==> src/rtl/ppi_lane_distributor.sv <==
// Spreads a packet byte stream across up to four PPI data lanes, preceded by a
// sync word and followed by a one-cycle end-of-transmission gap.
module ppi_lane_distributor #(
  parameter int unsigned       NUM_LANES = 4,
  parameter int unsigned       DATA_W    = 8,
  parameter logic [DATA_W-1:0] SYNC_BYTE = DATA_W'(8'hB8)
) (
  input  logic                        ppi_clk,
  input  logic                        ppi_rst,
  input  logic [2:0]                  cfg_active_lanes,
  input  logic [DATA_W-1:0]           s_data,
  input  logic                        s_valid,
  input  logic                        s_last,
  output logic                        s_ready,
  output logic [NUM_LANES*DATA_W-1:0] ppi_data,
  output logic [NUM_LANES-1:0]        ppi_lane_en,
  output logic                        busy,
  output logic                        err_cfg
);

  localparam int unsigned CNT_W = 3;

  typedef enum logic [1:0] {IDLE, SYNC, DATA, EOT} state_t;

  state_t                        state_q, state_d;
  logic [CNT_W-1:0]              lanes_q, lanes_d;
  logic [CNT_W-1:0]              fill_q, fill_d;
  logic [DATA_W-1:0]             stage_q [NUM_LANES];
  logic [DATA_W-1:0]             stage_d [NUM_LANES];
  logic [NUM_LANES*DATA_W-1:0]   data_d;
  logic [NUM_LANES-1:0]          en_d;
  logic                          ready_d, busy_d, err_d;

  // Next-state, staging and registered-output computation.
  always_comb begin
    state_d = state_q;
    lanes_d = lanes_q;
    fill_d  = fill_q;
    stage_d = stage_q;
    data_d  = ppi_data;
    en_d    = '0;
    err_d   = 1'b0;
    case (state_q)
      IDLE: begin
        fill_d = '0;
        if (s_valid) begin
          state_d = SYNC;
          if (cfg_active_lanes == '0 || cfg_active_lanes > CNT_W'(NUM_LANES)) begin
            lanes_d = CNT_W'(NUM_LANES);
            err_d   = 1'b1;
          end else begin
            lanes_d = cfg_active_lanes;
          end
        end
      end
      SYNC: begin
        state_d = DATA;
        for (int i = 0; i < int'(NUM_LANES); i++) begin
          if (CNT_W'(i) < lanes_q) begin
            data_d[i*DATA_W +: DATA_W] = SYNC_BYTE;
            en_d[i]                    = 1'b1;
          end
        end
      end
      DATA: begin
        if (s_valid && s_ready) begin
          for (int i = 0; i < int'(NUM_LANES); i++) begin
            if (CNT_W'(i) == fill_q) stage_d[i] = s_data;
          end
          // A word goes out once the last active slot fills or the packet ends.
          if (fill_q == lanes_q - CNT_W'(1) || s_last) begin
            for (int i = 0; i < int'(NUM_LANES); i++) begin
              data_d[i*DATA_W +: DATA_W] = stage_d[i];
              en_d[i]                    = (CNT_W'(i) <= fill_q);
            end
            fill_d = '0;
          end else begin
            fill_d = fill_q + CNT_W'(1);
          end
          if (s_last) state_d = EOT;
        end
      end
      EOT: state_d = IDLE;
      default: state_d = IDLE;
    endcase
    ready_d = (state_d == DATA);
    busy_d  = (state_d != IDLE);
  end

  always_ff @(posedge ppi_clk) begin
    if (ppi_rst) begin
      state_q     <= IDLE;
      lanes_q     <= CNT_W'(NUM_LANES);
      fill_q      <= '0;
      for (int i = 0; i < int'(NUM_LANES); i++) stage_q[i] <= '0;
      s_ready     <= 1'b0;
      ppi_data    <= '0;
      ppi_lane_en <= '0;
      busy        <= 1'b0;
      err_cfg     <= 1'b0;
    end else begin
      state_q     <= state_d;
      lanes_q     <= lanes_d;
      fill_q      <= fill_d;
      stage_q     <= stage_d;
      s_ready     <= ready_d;
      ppi_data    <= data_d;
      ppi_lane_en <= en_d;
      busy        <= busy_d;
      err_cfg     <= err_d;
    end
  end

endmodule

==> config.mk <==
export PLATFORM = ihp-sg13g2
export DESIGN_NAME = ppi_lane_distributor
export DESIGN_NICKNAME = d
export VERILOG_FILES = /design/src/rtl/ppi_lane_distributor.sv
export SDC_FILE = /design/constraint.sdc
export NUM_CORES = 1
export LEC_CHECK = 0
export ABC_AREA = 1
export ABC_CLOCK_PERIOD_IN_PS = 1200
export BUFFER_PORTS_ARGS = -buffer_cell sg13g2_buf_2
export CORE_MARGIN = 20
export CORE_UTILIZATION = 40
export CTS_CLUSTER_DIAMETER = 50
export DETAILED_ROUTE_END_ITERATION = 10
export SYNTH_ARGS = -nofsm -noshare
export SYNTH_HDL_FRONTEND = slang
export SYNTH_SLANG_ARGS = --single-unit
==> constraint.sdc <==
create_clock -name ppi_clk -period 1.2 [get_ports ppi_clk]
set_input_delay 0.12 -clock ppi_clk [delete_from_list [all_inputs] [get_ports ppi_clk]]
set_output_delay 0.12 -clock ppi_clk [all_outputs]
set_load 0.01 [all_outputs]
==> impl_metrics.json, run 1 <==
{
  "cts_tree": "built",
  "layout-drive-gt1-share": 0.215,
  "violations": "fanout limit",
  "end_kind": "flop",
  "finalPower_mw": 5.83,
  "ys_seq_area_frac": 0.553,
  "synth-simple-area-share": 0.215,
  "post-route-period-util": 0.984,
  "ys_ff_latch": 79,
  "cts_max_path_buffers": 2,
  "cts.sinks": 79,
  "yosysMostFrequentCell": "a21oi_1",
  "crit_top_cell": "nand2_2",
  "vias": 3523,
  "antenna_cells": 0,
  "path_cells": "nor2_2 -> xnor2_1 -> nand2_1 -> nand2_2 -> nand2_2 -> nand2_2 -> nand2_2 -> buf_8 -> buf_16 -> nand2_2 -> nand2_1 -> nand2_1 -> nor2b_1",
  "gp_congestion": 0.515,
  "yosysUniqueCellTypes": 23,
  "fmax_mhz": 847,
  "n_fill_cell": 983,
  "synth_top_area_cell": "dfrbpq_1",
  "synthCells": 450,
  "fin_crit_ns": 1.18,
  "antenna_found_initial": 0,
  "numCtsBuffers": 17,
  "port_buffers": 53,
  "powerDensity_mw_per_mm2": 629,
  "rsz0062_at_grt": "true",
  "seqCellArea_mm2": 0.00388,
  "initial_core_util": 0.413,
  "floorplan.core_area_mm2": 0.0170,
  "worstPathArrival_ns": 1.40,
  "finalClockSkew_ns": 0.00522,
  "synthXorXnorAreaFrac": 0.00829,
  "hp-class": "in -> reg",
  "row_count": 34,
  "drv_slew": 0,
  "yosys_most_used_dff": "dfrbpq_1",
  "synth_top_area_frac": 0.553,
  "slew_headroom": 0.922,
  "dieArea_mm2": 0.0297,
  "post_drt_via_cell_ratio": 5.42,
  "synth_commonest_cells": "82 x a21oi_1, 79 x dfrbpq_1, 47 x nand2_1",
  "worstMarginPinSlew_ns": 0.196,
  "synth_comb_area_leader": "simple AND/OR/NAND/NOR gates",
  "yosysWarningCount": 1,
  "path_delay_family": "simple AND/OR/NAND/NOR gates",
  "setup_slack_ns": 0.0189,
  "grt_pass1_wl_um": 22400,
  "post_drt_wl_per_cell_um": 21.9,
  "final_util": 0.546,
  "avgSynthCellArea_um2": 15.6,
  "required_ns": 1.42,
  "drt-initial-drc-count": 146,
  "insertion_delay_ns": 0.34,
  "die_x_um": 172,
  "multi_input_area_mm2": 0.00282,
  "grtUsageTotal": 0.0673,
  "grt_pass1_vias": 3549,
  "htree_levels": 4,
  "ios": 54,
  "placed_cells": 622,
  "status": "finished, violations left",
  "finalSetupViolCount": 0,
  "syn_area_mm2": 0.00700,
  "drcViolationCount": 0,
  "place_ws_ns": -0.0432,
  "clkTransAtPathRegs_ns": 0.03,
  "stdcell_count": 650,
  "vdd_drop_max_v": 0.00709,
  "cp_slowest_cell": "dfrbpq_2",
  "start_kind": "flop",
  "synth_compound_area_frac": 0.165,
  "cap_viol_max_count": 0,
  "first_pass_iters": 4,
  "finalHoldViolations": 0,
  "yosys-top-cells-area": "dfrbpq_1 55%, a21oi_1 11%, o21ai_1 5.8%",
  "crit_fanout": 8,
  "max_stage_delay_ns": 0.23,
  "grt-ovfl-total": 0,
  "clockRootBuffer": "buf_4",
  "critPathBufInv": 2,
  "taps": 0,
  "leakage_nw": 526,
  "grt_max_degree": 17,
  "drv_fanout": 1,
  "place_hpwl_um": 11300,
  "wl_um": 14300,
  "final_nets": 666,
  "antenna_left": 0,
  "die_h_um": 172,
  "synthMuxAreaShare": 0,
  "critical_path_class": "reg -> reg",
  "syn_to_final_growth_pct": 32.4
}
-- metrics by stage --
stage / TNS [ns] / hold slack (ns) / cell area [um2]
after detailed placement: -0.831 / 0.282 / 8560
after global routing: -0.582 / 0.0165 / 9270
after CTS: 0 / 0.00563 / 9080
after floorplan: 0 / 0.194 / 7570
final: 0 / 0.0249 / 9270
after global placement: -0.123 / 0.280 / 8560
-- cell usage in the layout (no fill, tap or decap), types with 3 or more instances in the layout --
cell           instances
nor3_2                 3
nand2b_1              17
xnor2_1                3
nand3_1               22
nand2_2               12
buf_8                 32
dlygate4sd3_1          3
o21ai_1               45
nor2b_2                5
buf_4                  7
nor3_1                13
inv_2                  3
nand3b_1               3
nor2_1                41
dfrbpq_2               5
a21oi_1               80
dfrbpq_1              74
nor2_2                 8
nor2b_1               15
inv_1                 28
tiehi                 79
buf_2                 61
nand2_1               38
and2_1                 4
buf_1                 43
-- worst paths after layout --
path,startpoint,to,slack (ns),cells past startpoint
setup reg to reg,lanes_q[1]$_SDFFE_PP0P_,ppi_data[4]$_SDFFE_PP0P_,0.02,13
hold / removal,cfg_active_lanes[2],lanes_q[2]$_SDFFE_PP1P_,0.02,3
hold reg to reg,ppi_data[25]$_SDFFE_PP0P_,ppi_data[25]$_SDFFE_PP0P_,0.31,2
setup / recovery,lanes_q[1]$_SDFFE_PP0P_,ppi_data[4]$_SDFFE_PP0P_,0.02,13
-- routing by layer --
layer   wire, um  part of all wire  vias up  GRT usage
Metal1         -                 -     1887          -
Metal5         0                 0        -          0
Metal3      6280              0.44       59      0.108
Metal2      7600              0.53     1577      0.166
Metal4       384             0.027        0    0.00171
-- power by group --
part | internal, mW | switching, mW
registers | 3.68 | 0.0341
logic | 0.170 | 0.245
clock network | 1.01 | 0.696
-- cell families (layout without fill, tap and decap cells) --
kind of cell / after synthesis / in the layout
other: 1 / 79
flip-flops: 79 / 79
XOR/XNOR: 4 / 4
buffers and inverters: 57 / 179
AND/OR/NAND/NOR: 182 / 182
AO/OA/AOI/OAI: 127 / 127
-- flip-flops by register name, summed over array words and instances (netlist names) --
name         flops
s_ready          1
ppi_lane_en      4
ppi_data        32
state_q          2
lanes_q          3
err_cfg          1
stage_q         32
fill_q           3
busy             1
-- layout make-up --
cell class,instances,area share
clock buffer,17,0.0423
sequential,79,0.418
inverter,31,0.0194
tie,79,0.0619
clock inverter,1,0.000587
multi-input combinational,313,0.304
timing repair buffer,130,0.154
-- tightest hold or removal path: stages --
cell and delay [ns]:
buf_2 0.06, o21ai_1 0.08, nand2_1 0.04
-- repair_timing --
action                                 4_1_cts  5_1_grt
resized for setup                            8       32
endpoints found under the hold margin        5        0
setup endpoints to repair                   35       41
gates cloned                                 0        0
setup buffers                                2        5
hold buffers                                 3        0
pin swaps                                    1       10
Note: power is estimated with default switching activity, not from simulation.
==> run 2: changes to the inputs <==
ABC_CLOCK_PERIOD_IN_PS = 1100   (was 1200)
PLACE_DENSITY_LB_ADDON = 0.15   (was unset)
clock period = 1.1 ns   (was 1.2 ns; I/O delays follow)
==> impl_metrics.json, run 2 (synthesis results as in run 1) <==
{
  "reg.largest.list": "ppi_data (32), stage_q (32), ppi_lane_en (4)",
  "worstMarginPinSlew_ns": 0.241,
  "path_cells": "inv_2 -> nand2_1 -> nand2_1 -> nand3_1 -> nand2_1 -> nand2_2 -> nand2_2 -> nand2_2 -> buf_8 -> buf_4 -> nand3_1 -> nand2_1 -> nor2b_1",
  "row_count": 34,
  "drcViolationCount": 0,
  "numCtsBuffers": 17,
  "final_nets": 676,
  "syn_to_final_growth_pct": 34.6,
  "first_pass_iters": 4,
  "finalClockSkew_ns": 0.00408,
  "cap_viol_max_count": 0,
  "leakage_nw": 520,
  "max_stage_delay_ns": 0.21,
  "post-route-period-util": 1.04,
  "cts.sinks": 79,
  "grt_pass1_vias": 3487,
  "die_h_um": 172,
  "required_ns": 1.31,
  "post_drt_wl_per_cell_um": 21.6,
  "crit_top_cell": "nand2_1",
  "drt-initial-drc-count": 129,
  "fin_crit_ns": 1.15,
  "most-common-layout-cells": "81 x a21oi_1, 79 x tiehi, 74 x dfrbpq_1",
  "critPathBufInv": 3,
  "crit_fanout": 6,
  "antenna_found_initial": 0,
  "grt-ovfl-total": 0,
  "port_buffers": 53,
  "floorplan.core_area_mm2": 0.0170,
  "initial_core_util": 0.413,
  "post_drt_via_cell_ratio": 5.23,
  "start_kind": "flop",
  "vias": 3452,
  "fmax_mhz": 871,
  "hold-worst-slack_ns": 0.0180,
  "grtUsageTotal": 0.0670,
  "finalSetupTns_ns": -0.875,
  "clockRootBuffer": "buf_4",
  "violations": "fanout limit, setup timing",
  "grt_max_degree": 17,
  "status": "finished, violations left",
  "setup_slack_ns": -0.0480,
  "antenna_left": 0,
  "worstPathArrival_ns": 1.36,
  "clkTransAtPathRegs_ns": 0.03,
  "dieArea_mm2": 0.0297,
  "finalHoldViolations": 0,
  "cp_slowest_cell": "dfrbpq_2",
  "finalPower_mw": 6.40,
  "critical_path_class": "reg -> reg",
  "drv_slew": 0,
  "antenna_cells": 0,
  "htree_levels": 4,
  "finalSetupViolCount": 34,
  "slew_headroom": 0.904,
  "cts_max_path_buffers": 2,
  "insertion_delay_ns": 0.34,
  "vdd_drop_max_v": 0.00914,
  "gp_congestion": 0.493,
  "taps": 0,
  "wl_um": 14300,
  "path_delay_family": "simple AND/OR/NAND/NOR gates",
  "ios": 54,
  "grt_pass1_wl_um": 22000,
  "powerDensity_mw_per_mm2": 680,
  "end_kind": "flop",
  "rsz0062_at_grt": "true",
  "layout-drive-gt1-share": 0.242,
  "hp-class": "in -> reg",
  "drv_fanout": 1,
  "final_common_cell": "a21oi_1",
  "n_fill_cell": 978,
  "die_x_um": 172,
  "cts_tree": "built",
  "place_hpwl_um": 10900
}
[run 2: final timing paths]
kind	start	to	slack, ns	cells after the start
worst min-delay path	cfg_active_lanes[1]	lanes_q[1]$_SDFFE_PP0P_	0.02	3
worst min register to register	ppi_data[26]$_SDFFE_PP0P_	ppi_data[26]$_SDFFE_PP0P_	0.30	2
worst max-delay path	lanes_q[1]$_SDFFE_PP0P_	ppi_data[5]$_SDFFE_PP0P_	-0.05	13
worst max register to register	lanes_q[1]$_SDFFE_PP0P_	ppi_data[5]$_SDFFE_PP0P_	-0.05	13
[run 2: what timing repair did]
action | CTS | global route
hold buffers | 2 | 1
gates resized for setup | 13 | 46
pin swaps | 2 | 6
endpoints found under the setup margin | 36 | 52
cloned | 0 | 0
setup buffers | 2 | 2
endpoints found under the hold margin | 2 | 1
[run 2: power by group]
| group | internal, mW | switching (mW) |
|---|---|---|
| combinational | 0.211 | 0.283 |
| clock | 1.10 | 0.761 |
| sequential | 4.01 | 0.0390 |
| total | 5.32 | 1.08 |
[run 2: metrics by stage]
step | util | area (um2) | std cells | setup slack (ns)
finish | 0.555 | 9420 | 660 | -0.0480
floorplan | - | 7570 | 528 | 0.0524
detailed placement | 0.512 | 8680 | 635 | -0.106
global route | 0.555 | 9420 | 660 | -0.141
global placement | 0.512 | 8680 | 635 | -0.0881
CTS | 0.541 | 9170 | 657 | -0.0196
[run 2: final cells by class]
class                   count  area, um2  share of cell area
inverters                  31        183              0.0194
repair buffers            140       1500               0.159
multi-input cells         313       2890               0.306
clock buffers              17        392              0.0416
tie cells                  79        573              0.0609
clock inverters             1       5.44            0.000578
flip-flops and latches     79       3880               0.412
[run 2: metal layers]
| metal | share of wire | up-vias | wire [um] | track usage |
|---|---|---|---|---|
| Metal1 | - | 1901 | - | - |
| Metal2 | 0.55 | 1510 | 7860 | 0.171 |
| Metal3 | 0.43 | 41 | 6210 | 0.104 |
| Metal4 | 0.015 | 0 | 214 | 0 |
| Metal5 | 0 | - | 0 | 0 |
[run 2: worst min-delay path: stages]
cell and delay (ns):
buf_2 0.06, a21oi_1 0.09, nor3_1 0.05
